### src/rtl/multicycle_control.sv
// multicycle_control: main control FSM for a multicycle RISC-V datapath with retired-instruction counter
module multicycle_control #(
  parameter int CNT_W = 32
) (
  input  logic             clk,
  input  logic             reset,
  input  logic [6:0]       opcode,
  input  logic [2:0]       funct3,
  input  logic             funct7_5,
  input  logic             zero,
  output logic             pc_write,
  output logic             adr_src,
  output logic             mem_write,
  output logic             ir_write,
  output logic             reg_write,
  output logic [1:0]       result_src,
  output logic [1:0]       alu_src_a,
  output logic [1:0]       alu_src_b,
  output logic [3:0]       alu_op,
  output logic             instr_done,
  output logic             trap,
  output logic [CNT_W-1:0] instret,
  output logic [3:0]       state
);
  typedef enum logic [3:0] {
    FETCH    = 4'd0,
    DECODE   = 4'd1,
    MEMADR   = 4'd2,
    MEMREAD  = 4'd3,
    MEMWB    = 4'd4,
    MEMWRITE = 4'd5,
    EXECR    = 4'd6,
    ALUWB    = 4'd7,
    EXECI    = 4'd8,
    BEQ      = 4'd9,
    TRAP     = 4'd10
  } state_t;
  localparam logic [6:0] OP_LW = 7'b0000011;
  localparam logic [6:0] OP_SW = 7'b0100011;
  localparam logic [6:0] OP_R  = 7'b0110011;
  localparam logic [6:0] OP_I  = 7'b0010011;
  localparam logic [6:0] OP_BR = 7'b1100011;
  state_t cur, nxt;
  logic [3:0] dec_op;
  logic dec_ok;
  logic pw, mw, iw, rw, done, trp;
  // state register; reset lands in FETCH immediately
  always_ff @(posedge clk or posedge reset)
    if (reset) cur <= FETCH;
    else cur <= nxt;
  // retired-instruction counter, wraps freely
  always_ff @(posedge clk or posedge reset)
    if (reset) instret <= '0;
    else if (instr_done) instret <= instret + CNT_W'(1);
  // ALU function decode shared by EXECR and EXECI; only register-form add honours funct7_5
  always_comb begin
    dec_ok = 1'b1;
    dec_op = 4'b0010;
    case (funct3)
      3'b000: dec_op = (funct7_5 && cur == EXECR) ? 4'b0110 : 4'b0010;
      3'b111: dec_op = 4'b0000;
      3'b110: dec_op = 4'b0001;
      3'b101: begin
        dec_op = 4'b1010;
        dec_ok = !funct7_5;
      end
      default: dec_ok = 1'b0;
    endcase
  end
  // next-state and Moore output decode; pc_write in BEQ follows the zero flag
  always_comb begin
    nxt = cur;
    pw = 1'b0;
    adr_src = 1'b0;
    mw = 1'b0;
    iw = 1'b0;
    rw = 1'b0;
    result_src = 2'b00;
    alu_src_a = 2'b00;
    alu_src_b = 2'b00;
    alu_op = 4'b0010;
    done = 1'b0;
    trp = 1'b0;
    case (cur)
      FETCH: begin
        iw = 1'b1;
        pw = 1'b1;
        alu_src_b = 2'b10;
        result_src = 2'b10;
        nxt = DECODE;
      end
      DECODE: begin
        alu_src_a = 2'b01;
        alu_src_b = 2'b01;
        nxt = (opcode == OP_LW || opcode == OP_SW) ? MEMADR :
              (opcode == OP_R) ? EXECR :
              (opcode == OP_I) ? EXECI :
              (opcode == OP_BR && funct3 == 3'b000) ? BEQ : TRAP;
      end
      MEMADR: begin
        alu_src_a = 2'b10;
        alu_src_b = 2'b01;
        nxt = opcode[5] ? MEMWRITE : MEMREAD;
      end
      MEMREAD: begin
        adr_src = 1'b1;
        nxt = MEMWB;
      end
      MEMWB: begin
        result_src = 2'b01;
        rw = 1'b1;
        done = 1'b1;
        nxt = FETCH;
      end
      MEMWRITE: begin
        adr_src = 1'b1;
        mw = 1'b1;
        done = 1'b1;
        nxt = FETCH;
      end
      EXECR, EXECI: begin
        alu_src_a = 2'b10;
        alu_src_b = (cur == EXECI) ? 2'b01 : 2'b00;
        alu_op = dec_op;
        nxt = dec_ok ? ALUWB : TRAP;
      end
      ALUWB: begin
        rw = 1'b1;
        done = 1'b1;
        nxt = FETCH;
      end
      BEQ: begin
        alu_src_a = 2'b10;
        alu_op = 4'b0110;
        pw = zero;
        done = 1'b1;
        nxt = FETCH;
      end
      TRAP: trp = 1'b1;
      default: nxt = TRAP;
    endcase
  end
  assign pc_write   = pw & ~reset;
  assign mem_write  = mw & ~reset;
  assign ir_write   = iw & ~reset;
  assign reg_write  = rw & ~reset;
  assign instr_done = done & ~reset;
  assign trap       = trp & ~reset;
  assign state      = cur;
endmodule

### config.mk
export PLATFORM = ihp-sg13g2
export DESIGN_NAME = multicycle_control
export DESIGN_NICKNAME = d
export VERILOG_FILES = /design/src/rtl/multicycle_control.sv
export SDC_FILE = /design/constraint.sdc
export NUM_CORES = 1
export LEC_CHECK = 0
export BUFFER_PORTS_ARGS = -buffer_cell sg13g2_buf_2
export CAP_MARGIN = 10
export CORE_ASPECT_RATIO = 1.2
export CORE_MARGIN = 22
export CORE_UTILIZATION = 30
export DETAILED_ROUTE_END_ITERATION = 8
export PLACE_DENSITY_LB_ADDON = 0.2
export SYNTH_ARGS = -nofsm -noshare
export SYNTH_HDL_FRONTEND = slang
export SYNTH_SLANG_ARGS = --single-unit
### constraint.sdc
create_clock -name clk -period 2.9 [get_ports clk]
set_clock_uncertainty 0.15 [all_clocks]
set_input_delay 0.29 -clock clk [delete_from_list [all_inputs] [get_ports clk]]
set_output_delay 0.29 -clock clk [all_outputs]
set_load 0.05 [all_outputs]
Word-level counts from Yosys, hierarchy flattened
Index checks and enable logic that the tools add are counted.
{"block": "classes", "eq_ne": 18, "muxes": 22, "n_reduce_logical": 13, "n_addsub": 1, "bitwise": 7}
{"op": "$add 32x1->32 const B", "count": 1}
{"op": "$pmux 4 s7", "count": 1}
{"op": "$eq 4x3->1 const B", "count": 4}
{"op": "$pmux 4 s4", "count": 1}
{"op": "$eq 7x6->1 const B", "count": 2}
{"op": "$eq 4x4->1 const B", "count": 3}
{"op": "$mux 4", "count": 3}
{"op": "$eq 3x3->1 const B", "count": 3}
{"op": "$eq 4x2->1 const B", "count": 2}
{"op": "$pmux 2 s2", "count": 2}
{"op": "$pmux 4 s2", "count": 1}
{"op": "$reduce_or 2->1", "count": 4}
{"op": "$reduce_or 4->1", "count": 2}
{"op": "$eq 7x2->1 const B", "count": 1}
{"op": "$eq 7x5->1 const B", "count": 1}
{"op": "$eq 7x7->1 const B", "count": 1}
{"op": "$mux 1", "count": 7}
{"op": "$and 1x1->1", "count": 6}
{"op": "$mux 3", "count": 2}
{"op": "$pmux 2 s3", "count": 1}
{"op": "$eq 4x1->1 const B", "count": 1}
{"op": "$logic_not 4->1", "count": 1}
{"op": "$mux 2", "count": 2}
{"op": "$pmux 1 s2", "count": 2}
{"op": "other kinds (6)", "count": 7}
{"block": "word_totals", "word_cells": 63, "output_inout_bits": 53, "reg_bits": 36}

Depth between registers and ports, before layout
Gate-level depths: netlist of the first run.
{"block": "depth", "word_depth": 7, "ltp_mapped": 7}

Worst setup path after synthesis of the first run
OpenSTA, ideal clock, no wires.
{"block": "synth_timing", "path_type": "register to output", "from": "reg cur[3] (netlist: state[3])", "to": "out alu_op[0]", "setup_slack_ns": 0.936, "path_stages_with_launch": 7, "t_arrival_ns": 1.524, "path_cell_list": "dfrbpq_1 -> buf_1 -> nor2b_1 -> a22oi_1 -> nor3_1 -> nand2_1 -> nor2_1"}
{"block": "synth_between", "elab_chain_cells": 3}
{"element": "from (decl)", "line": "43", "rtl": "state_t cur, nxt;"}
{"element": "from (signal assigned)", "line": "50", "rtl": "else cur <= nxt;"}
{"element": "$eq 4x3->1 or $eq 4x4->1 (tied branches)", "line": "84", "rtl": "case (cur)"}
{"element": "$reduce_or 2->1", "line": "84"}
{"element": "$pmux 4 s2 (*)", "line": "84"}
{"element": "to (decl)", "line": "19", "rtl": "output logic [3:0] alu_op,"}
Every way passes the cells marked *; elsewhere a longest branch is shown, timed or not.

Worst setup path after layout of the first run
Ends and elaborated chain as after synthesis.

==> results of run 1 <==
==> power by group <==
group	internal, uW	switching [uW]	total [uW]
combinational	9.07	15.4	24.5
sequential	664	0	664
clock	118	118	236
total	790	134	924
==> area by class of cell <==
cell class | instances | area share
clock buffer | 9 | 0.03009
clock inverter | 4 | 0.005015
inverter | 8 | 0.01003
multi-input combinational | 159 | 0.3857
sequential | 36 | 0.4062
timing repair buffer | 81 | 0.1630
==> stage by stage <==
step	cell area [um2]	util
floorplan	3573	-
global placement	4189	0.3598
detailed placement	4189	0.3598
CTS	4342	0.3729
global route	4342	0.3729
finish	4342	0.3729
==> sequential cells by signal, indices dropped and copies added, names as in the netlist <==
name / flops
instret: 32
state: 4
==> layout by cell type (no fill, tap or decap), types with 4 or more instances in the layout <==
master and n:
o21ai_1 10, and3_1 4, and2_1 6, inv_1 12, buf_4 9, nor3_1 10, nand4_1 12, nor2b_1 4
buf_1 15, dfrbpq_1 36, xor2_1 5, nand3_1 16, buf_2 66, nor2_1 12, a21oi_1 5, nand2_1 21
xnor2_1 29
==> how the worst max path moves through the flow <==
stage	from	to	slack [ns]	cells after the start
detailed placement	state[1]	instret[28]	1.33	6
CTS	state[3]	alu_op[0]	1.13	7
global route	state[3]	alu_op[0]	1.01	7
floorplan	state[3]	alu_op[0]	0.94	6
global placement	state[1]	instret[28]	1.31	6
finish	state[3]	alu_op[0]	1.14	7
==> kinds of logic (layout without fill, tap and decap cells) <==
family,count (synthesis),count (layout)
buf+inv,17,102
flops,36,36
xor+xnor,34,34
compound gates,23,23
simple gates,102,102
==> routing by layer <==
metal | vias up | routed length, um | share of wire
Metal1 | 927 | - | -
Metal2 | 776 | 4296 | 0.54
Metal3 | 32 | 3546 | 0.44
Metal4 | 0 | 157 | 0.020
Metal5 | - | 0 | 0
==> impl.org, run 1 <==
** Outcome
- Result of the run :: finished, final reports clean

** Worst setup path
- On the critical path the largest part of the delay comes from simple AND/OR/NAND/NOR gates.
- STA puts the critical path data required time at 2.46 ns.
- Endpoint of the most critical register-to-register path :: instret[28]
- Along the worst path, the maximum fanout reaches 6.
- The worst setup path is captured at a primary output.
- Worst path cell trace :: buf_1 > nor2b_1 > a22oi_1 > nor3_1 > nand2_1 > nor2_1 > buf_2
- Largest stage delay on the critical path :: 0.22 ns
- Setup slack of the most critical reg-to-reg path :: 1.33 ns
- Cells on worst reg2reg path :: 6
- Startpoint Class :: register
- Buffering stage count on the worst path with inverters included :: 2
- Slowest stage cell, crit path :: dfrbpq_1
- The worst setup path is of the reg -> out kind.
- Reg-to-Reg Start :: state[1]
- Endpoint arrival time on the critical path :: 1.32 ns

** Yosys
- Synth Flop Type :: dfrbpq_1
- Synth Warn # :: 1
- Parity-gate share of the synthesized area counting xor and xnor cells :: 0.1381
- Yosys attributes the largest share of cell area to dfrbpq_1, xnor2_1, nand2_1.
- Post-synth top area cell :: dfrbpq_1
- Of the total synthesized cell area, the portion taken by AND, OR, NAND and NOR gates is 0.2646.
- The number of different library cells used by synthesis comes to 29.
- Synthesized-area fraction occupied by ao, oa, aoi and oai cells :: 0.06599
- By area, the combinational part of the netlist is dominated by simple AND/OR/NAND/NOR gates.
- The synthesized design contains 36 register bits.
- Most frequent cells after synthesis :: dfrbpq_1, xnor2_1, nand2_1, nand3_1
- Post-Syn Nets :: 226
- After synthesis the cells add up to 0.003573 mm2.
- Of the post-synthesis cell area, the part taken by muxes is 0.
- Post-synthesis average cell area :: 16.85 um2
- The most common cell in the synthesized netlist is dfrbpq_1.
- Share of Yosys cell area claimed by the top area cell type :: 0.4937
- Portion of the post-synthesis area used by sequential elements :: 0.4937
- Synthesis handed over a netlist of 212 instances.

** Global routing
- Global-route wire length before repair :: 12.37 mm
- Routing usage on Metal3 :: 0.07440
- Gr ovfl total :: 0
- In the global route stage, Metal4 resource usage came out at 0.
- Metal2 track demand over resource in global routing :: 0.1285
- The via count of the first global-routing pass came to 1,838.
- Overall global routing resource usage :: 0.04920
- Busiest layer in global routing :: Metal2
- Maximum number of pins on one net before global-route repair :: 9
- The initial antenna violation count is 0.

** Clocking
- The number of clock buffers added by TritonCTS is 9.
- In this run the post-CTS setup repair buffer count came out at 0.
- Total of cells resized after clock tree synthesis :: 0
- Hold buffers post-CTS :: 0
- Root buffer cell :: buf_4
- TritonCTS built the clock tree.
- Clock latency on the worst-skew pair, taken at its later pin, is 0.23 ns.
- CTS Buffer Depth :: 2
- After clock tree synthesis, the clock-pin slew on the worst setup and hold paths is 0.04 ns.
- CTS sink cnt :: 36
- The H-tree generated during clock tree synthesis spans 3 levels.

** Placement
- In this run the tool buffered the top-level ports with 66 buffer cells.
- Prior to clock tree synthesis, the placed netlist has a worst setup slack of 1.330 ns.
- Once placement completed, the tool counted placed cells totaling 284.
- Gp weighted congestion :: 0.5400
- Final HPWL DP :: 6.326 mm

** Min path
- The path with the worst hold slack has its endpoint at instret[31].
- The startpoint identified for the worst hold timing path is instret[31].
- Along the worst hold path, the cell count comes to 1.
- The min-delay analysis places its worst path in the category reg -> reg.

** Power and ir drop
- For this design the static power due to leakage is 0.4714 uW.
- Power Density :: 212.9 mW/mm2
- VDD IR max :: 1756 uV
- Final Total Pwr :: 924.5 uW

** Routing
- Routed length per instance :: 26.93 um
- Remaining antenna violation count after routing :: 0
- The first detailed-routing pass ran for 4 iterations.
- In the routed layout, each cell is associated on average with a via count of 5.842.
- DR iter-0 viols :: 70
- The final layout contains routed wiring with a total length of 7.999 mm.
- The final route contains 1,735 vias.
- Number of design rule violations left after detail routing :: 0

** Layout
- Area of the multi-input gates :: 0.001675 mm2
- The sequential cells in the finished layout cover a total of 0.001764 mm2.
- Of the cells placed in the final design, the portion with a size suffix greater than 1 is 0.2660.
- Non-filler instance count after layout :: 297
- The repair_antennas step left the layout with diodes totalling 0.
- P&R area growth vs syn :: 21.53%
- Layout fillers :: 774
- Nets :: 309

** Timing
- Final period demand of the worst path :: 1.763 ns
- Setup violators final :: 0
- Setup repair after global routing left no endpoint under its margin.
- For the pin with the worst max-slew slack, the measured transition is 0.2752 ns.
- Timing would allow up to 567.1 MHz.
- Worst slew margin :: 0.8902
- In the finished design, the share of the clock period the worst path needs comes to 0.6081.
- For the final routed database, the setup TNS stands at 0 ns.
- Final setup margin :: 1.137 ns
- Max-fanout violation count :: 0
- Hold Fails Final Rpt :: 0
- Worst hold margin :: 0.1297 ns
- Fin. max-slew vios :: 0

** Floorplanning
- The die is 163.5 um tall.
- The floorplan step defined a core boundary enclosing 0.01164 mm2.
- The floorplan step defined a die boundary enclosing 0.02349 mm2.
- Floorplan row count :: 31
- Number of tap cells inserted :: 0
- Initial Utilization :: 0.3068
- Width of the die :: 143.6 um
- Count of boundary I/O pins :: 67

** Flow run
- Number of maximum-capacitance constraint violations :: 0
Power figures use the tool's default switching activity.
==> inputs of run 2 (changes only) <==
clock period = 1.6 ns   (was 2.9 ns; I/O delays follow)
==> run 2 against run 1 <==
  * Via count shrank 0.17%
  * Worst hold slack worse by 0.070 ns
  * Global-route usage is 0.18 points lower
==> impl.org, run 2 (synthesized netlist as in run 1, its figures left out) <==
** Global routing
- Metal2 track demand over resource in global routing :: 0.1228 (was 0.1285)
- The largest net degree at the start of global routing came to 9 (unchanged).
- Gr ovfl total :: 0 (unchanged)
- The initial antenna violation count is 0 (unchanged).
- The overall fraction of global-route tracks in use is 0.04737 (was 0.04920).
- The most heavily used metal layer in global routing was Metal2 (unchanged).
- Global-route wire length before repair :: 11.69 mm (was 12.37 mm)
- The fraction of Metal3 tracks used by global routing was 0.07193 (was 0.07440).
- Metal4 GRT Util :: 0.0005988 (was 0)
- Number of global-route vias before repair :: 1,760 (was 1,838)

** Timing
- Based on the critical path, the design can be clocked at up to 669.1 MHz.
- In the finished design, the share of the clock period the worst path needs comes to 0.9340.
- Slew @ Worst Pin :: 0.2519 ns (was 0.2752 ns)
- Setup violators final :: 0 (unchanged)
- Worst slew margin :: 0.8995 (was 0.8902)
- The worst path needs 1.494 ns of the cycle, external delays included.
- The number of max-fanout violations in the final report came to 0 (unchanged).
- The final number of max-transition violations was 0 (unchanged).
- Hold Fails Final Rpt :: 0 (unchanged)
- Unrepaired setup endpoints after global routing: false (unchanged).

** Worst setup path
- The startpoint-to-endpoint class of the critical path was reg -> out (unchanged).
- The critical path startpoint category was a register (unchanged).
- Maximum fanout encountered on the critical timing path :: 8 (was 6)
- Kind of capture point of the worst setup path :: primary output (unchanged)
- The worst path arrival time is 1.18 ns (was 1.32 ns).
- Data required time of the worst path :: 1.29 ns (was 2.46 ns)
- The number of cells on the worst reg-to-reg path was 6 (unchanged).

** Clocking
- The maximum level of the CTS H-tree came to 3 (unchanged).
- CTS tree :: done (unchanged)
- The number of clock buffers inserted by TritonCTS came to 9 (unchanged).
- Clock transition time at the flip-flop clock pins of the worst setup and hold paths :: 0.04 ns (about the same)
- The clock tree root driver cell is buf_4 (unchanged).
- CTS sink cnt :: 36 (unchanged)
- The clock latency of the later-clocked register in the worst-skew pair is 0.23 ns (about the same).
- The maximum root-to-sink buffer count came to 2 (unchanged).
- Number of setup buffers added after CTS :: 0 (unchanged)

** Floorplanning
- The horizontal extent of the die was 143.6 um (unchanged).
- Die Y-Extent :: 163.5 um (unchanged)
- The number of top-level pins is 67 (unchanged).
- Initial Utilization :: 0.3068 (unchanged)
- Number of tap cells inserted :: 0 (unchanged)
- Standard cell core area :: 0.01164 mm2 (unchanged)
- The count of standard-cell rows was 31 (unchanged).
- The area enclosed by the die boundary is 0.02349 mm2 (unchanged).

** Layout
- Nets :: 313 (was 309)
- Max FFs per register :: 32 (unchanged)
- The area growth from synthesis to layout was 23.57% (was 21.53%).
- Most common cell after layout, fill and taps aside :: buf_2 (unchanged)
- Top library cells by usage in the layout, fill and taps aside: buf_2, dfrbpq_1, xnor2_1 (unchanged).
- The largest register by flop count is instret (unchanged).
- Share of layout cells above drive strength 1 :: 0.2990 (was 0.2660)
- Finished Cell Area :: 0.004414 mm2 (was 0.004342 mm2)
- Antenna diode count :: 0 (unchanged)

** Power and ir drop
- The power per cell area is 379.3 mW/mm2 (was 212.9 mW/mm2).
- Final Total Pwr :: 1674 uW (was 924.5 uW)
- Total leakage power :: 0.4692 uW (was 0.4714 uW)
- The maximum resistive drop on vdd was 3254 uV (was 1756 uV).

** Flow run
- Number of maximum-capacitance constraint violations :: 0 (unchanged)

** Routing
- Routed length per instance :: 26.82 um (was 26.93 um)
- The per-cell via count in the routed design is 5.754 (was 5.842).
- The routed wire length was 8.074 mm (was 7.999 mm).
- The number of detailed-route iterations in the first pass came to 4 (unchanged).
- Wire length on Metal4 :: 73 um (was 157 um)
- Remaining antenna violation count after routing :: 0 (unchanged)
- Metal2 layer wirelength in the final routing :: 4.439 mm (was 4.296 mm)
- The number of remaining DRC errors was 0 (unchanged).
- The Metal3 layer wire length in the routed design is 3.561 mm (was 3.546 mm).
- Overall via count from detail_route :: 1,732 (was 1,735)
- The DRC violation total after the first TritonRoute iteration is 65 (was 70).

** Min path
- The worst hold path cell count was 4 (was 1).
- The classification of the worst-slack hold path was in -> reg (was reg -> reg).

** Placement
- The half-perimeter wire length after detailed placement came to 6.520 mm (was 6.326 mm).
- The placement-stage cell area is 0.004242 mm2 (was 0.004189 mm2).
- The final weighted congestion in routability-driven placement was 0.5370 (was 0.5400).
- Number of buffers inserted by port buffering :: 66 (unchanged)

** Outcome
- Result of the run: finished, final reports clean (unchanged).
-- run 2: timing repair --
item                       4_1_cts  5_1_grt
hold endpoints to repair         0        0
gates resized for setup          0        7
hold buffers                     0        0
setup endpoints to repair        0        6
-- run 2: critical path, cell delays in order, from the launching register on --
cell and delay (ns):
dfrbpq_1 0.20, buf_1 0.19, a22oi_1 0.16, nor3_2 0.11
nand2_1 0.10, nor2_2 0.05, buf_2 0.15
-- run 2: stage by stage --
stage                       util  worst slack (ns)  hold slack, ns  setup TNS, ns  cells
final                     0.3791            0.1055         0.06001              0    301
after global routing      0.3791           0.01858         0.05711              0    301
after CTS                 0.3774           0.01289         0.04982              0    301
after detailed placement  0.3643            0.1492          0.1290              0    288
after global placement    0.3643            0.1704          0.1281              0    288
after floorplan                -          -0.09468          0.1911       -0.09468    212
-- run 2: final cells by class --
| cell class | count | area [um2] |
|---|---|---|
| multi-input cells | 159 | 1707 |
| clock inverters | 4 | 21.77 |
| inverters | 8 | 43.55 |
| flip-flops and latches | 36 | 1765 |
| clock buffers | 9 | 130.6 |
| repair buffers | 85 | 745.7 |
| fillers | 762 | 7229 |
-- run 2: path summary, 6_finish.rpt --
check / start / endpoint / slack [ns]
setup / recovery: state[1] / alu_op[0] / 0.11
hold / removal: opcode[5] / state[0] / 0.06
setup reg to reg: instret[3] / instret[27] / 0.14
hold reg to reg: instret[5] / instret[5] / 0.14
max in group asynchronous: reset / instret[1] / 0.71
min in group asynchronous: reset / state[0] / 0.14
-- run 2: routing by layer --
metal / vias to the layer above / share of wire
Metal1: 939 / -
Metal2: 779 / 0.55
Metal3: 14 / 0.44
Metal4: 0 / 0.0090
Metal5: - / 0
-- run 2: where the power goes --
part	internal [uW]	switching, uW
registers	1200	0
logic	17.3	28.0
clock network	213	212
==> inputs of run 3 (changes only) <==
REMOVE_ABC_BUFFERS = 1   (was not set)
==> run 3 against run 2 <==
  * First-iteration DRC count down 14%
  * Wire length up 0.32%
  * Fmax down 0.87%
  * Critical path type unchanged
  * Critical endpoint unchanged
  * Highest routed layer unchanged
==> impl.org, run 3 (synthesized netlist as in run 1, its figures left out) <==
** Worst setup path
- The worst path arrival time came to 1.20 ns (was 1.18 ns).
- Kind of capture point of the worst setup path :: primary output (unchanged)
- The launch point of the critical path is state[1] (unchanged).
- The beginning of the worst register-to-register path is instret[2] (was instret[3]).
- Worst path cell trace :: nor2_2 > buf_2 > a22oi_1 > nor3_2 > nand2_1 > nor2_1 > buf_4 (was buf_1 > a22oi_1 > nor3_2 > nand2_1 > nor2_2 > buf_2)
- The required time of the critical path was 1.29 ns (about the same).
- The highest net fanout along the worst path was 7 (was 8).
- The critical path startpoint category was a register (unchanged).
- Slowest stage cell, crit path :: dfrbpq_2 (was dfrbpq_1)
- The stage delay of the slowest cell on the critical path was 0.23 ns (was 0.20 ns).
- Type of the worst setup path :: reg -> out (unchanged)

** Floorplanning
- The core box area is 0.01164 mm2 (unchanged).
- Width of the die :: 143.6 um (unchanged)
- The area enclosed by the die boundary is 0.02349 mm2 (unchanged).
- Count of boundary I/O pins :: 67 (unchanged)
- The initial cell density of the core is 0.3068 (unchanged).
- Number of tap cells inserted :: 0 (unchanged)
- Die Y-Extent :: 163.5 um (unchanged)
- The count of standard-cell rows came to 31 (unchanged).

** Routing
- The uppermost signal routing layer after detailed routing is Metal4 (unchanged).
- Remaining antenna violation count after routing :: 0 (unchanged)
- Wire length on Metal4 :: 52 um (was 73 um)
- The Metal3 layer wire length in the routed design came to 3.762 mm (was 3.561 mm).
- The wire length per cell after detailed routing came to 26.91 um (was 26.82 um).
- Ratio of routed vias to standard cells :: 5.731 (was 5.754)
- The wire length on Metal2 is 4.285 mm (was 4.439 mm).
- The number of detailed-route iterations in the first pass was 5 (was 4).
- The via total after detailed routing came to 1,725 (was 1,732).
- Routed wire length :: 8.100 mm (was 8.074 mm)
- Number of design rule violations left after detail routing :: 0 (unchanged)
- The DRC violation total after the first TritonRoute iteration was 56 (was 65).

** Global routing
- Global-route wire length before repair :: 12.23 mm (was 11.69 mm)
- Gr ovfl total :: 0 (unchanged)
- The overall fraction of global-route tracks in use is 0.04920 (was 0.04737).
- The via count of the first global-routing pass is 1,815 (was 1,760).
- Number of antenna violations at the first check in global routing :: 0 (unchanged)
- Maximum number of pins on one net before global-route repair :: 9 (unchanged)

** Clocking
- The maximum level of the CTS H-tree came to 3 (unchanged).
- The number of clock buffers inserted by TritonCTS is 9 (unchanged).
- The maximum root-to-sink buffer count is 2 (unchanged).
- Clock transition time at the flip-flop clock pins of the worst setup and hold paths :: 0.04 ns (about the same)
- The CTS tree is done (unchanged).
- The clock tree root driver cell was buf_4 (unchanged).
- The clock latency of the later-clocked register in the worst-skew pair is 0.23 ns (about the same).
- CTS sink cnt :: 36 (unchanged)
- Hold buffers post-CTS :: 0 (unchanged)

** Timing
- Unrepaired setup endpoints after global routing: false (unchanged).
- The number of max-fanout violations in the final report is 0 (unchanged).
- Maximum frequency from static timing analysis :: 663.3 MHz (was 669.1 MHz)
- Worst hold margin :: 0.05219 ns (was 0.06001 ns)
- The worst max-slew margin expressed relative to the limit is 0.8967 (was 0.8995).
- Fin. max-slew vios :: 0 (unchanged)
- Final period demand of the worst path :: 1.508 ns (was 1.494 ns)
- Slew @ Worst Pin :: 0.2589 ns (was 0.2519 ns)
- The post-route clock period utilization was 0.9422 (was 0.9340).
- The final setup violation count came to 0 (unchanged).
- Hold Fails Final Rpt :: 0 (unchanged)

** Power and ir drop
- Power Density :: 377.9 mW/mm2 (was 379.3 mW/mm2)
- The maximum resistive drop on vdd was 2496 uV (was 3254 uV).
- The leakage power summed over all cells was 0.4656 uW (was 0.4692 uW).

** Layout
- The area of all sequential standard cells came to 0.001767 mm2 (was 0.001765 mm2).
- Register bank with the most flops :: instret (unchanged)
- Finished Cell Area :: 0.004438 mm2 (was 0.004414 mm2)
- P&R area growth vs syn :: 24.23% (was 23.57%)
- The count of inserted antenna diode cells was 0 (unchanged).
- Top library cells by usage in the layout, fill and taps aside :: buf_2, dfrbpq_1, xnor2_1 (unchanged)
- The net total in the final layout came to 313 (unchanged).
- The most common cell after layout, fill and taps aside is buf_2 (unchanged).
- Max FFs per register :: 32 (unchanged)
- The fraction of layout cells with a size suffix above 1 was 0.3023 (was 0.2990).
- The area of the multi-input gates came to 0.001707 mm2 (unchanged).
- The number of fillers in the final layout came to 775 (was 762).

** Min path
- The source of the worst hold timing path is opcode[5] (unchanged).
- Worst Hold Class :: in -> reg (unchanged)

** Flow run
- Number of maximum-capacitance constraint violations :: 0 (unchanged)

** Placement
- Number of buffers inserted by port buffering :: 66 (unchanged)
- The half-perimeter wire length after detailed placement was 6.396 mm (was 6.520 mm).
- The final weighted congestion in routability-driven placement was 0.5780 (was 0.5370).
- The placement-stage cell area came to 0.004220 mm2 (was 0.004242 mm2).

** Outcome
- Result of the run: finished, final reports clean (unchanged).
-- run 3: cell types whose count changed in the layout (fill, tap and decap cells not counted) --
cell | previous run | this run
buf_2 | 71 | 67
buf_4 | 9 | 13
dfrbpq_1 | 35 | 34
dfrbpq_2 | 1 | 2
-- run 3: power breakdown --
group	switching (uW)	internal [uW]
clock network	215	213
registers	0	1200
logic	27.9	17.9
-- run 3: final timing paths --
kind / slack, ns / depth (start not counted) / to
max: 0.09 / 7 / alu_op[0]
min: 0.05 / 4 / state[0]
max reg2reg: 0.16 / 6 / instret[15]
min reg2reg: 0.13 / 1 / instret[31]
max in group asynchronous: 0.64 / 4 / instret[19]
min in group asynchronous: 0.28 / 3 / instret[5]
-- run 3: layout make-up --
class                           instances  area share
Multi-Input combinational cell        159      0.3847
Clock buffer                            9     0.02944
Inverter                                8    0.009812
Timing Repair Buffer                   85      0.1729
Sequential cell                        36      0.3982
Clock inverter                          4    0.004906
-- run 3: stage by stage --
| step | utilization | instances | worst slack [ns] | power, uW | setup TNS, ns |
|---|---|---|---|---|---|
| final | 0.3812 | 301 | 0.09246 | 1677 | 0 |
| after global routing | 0.3812 | 301 | 0.002055 | 1731 | 0 |
| after CTS | 0.3768 | 301 | 0.003284 | 1691 | 0 |
| after detailed placement | 0.3625 | 288 | 0.1609 | 1262 | 0 |
| after global placement | 0.3625 | 288 | 0.1970 | 1262 | 0 |
| after floorplan | - | 203 | -0.6726 | 1239 | -1.545 |
-- run 3: per-layer routing --
layer / track usage / up-vias
Metal3: 0.07810 / 10
Metal2: 0.1238 / 784
Metal1: - / 931
Metal5: 0 / -
Metal4: 0 / 0
-- run 3: worst max-delay path, delay by kind of cell, from the launching register on --
kind	cells	cell delay, ns
DFF	1	0.23
buffers and inverters	2	0.26
AOI/OAI and AO/OA	1	0.10
and+or+nand+nor	4	0.37
-- run 3: what timing repair did --
action                     in CTS  in global routing
setup buffers                   0                  0
gates resized for setup         4                 11
setup endpoints to repair       2                 11
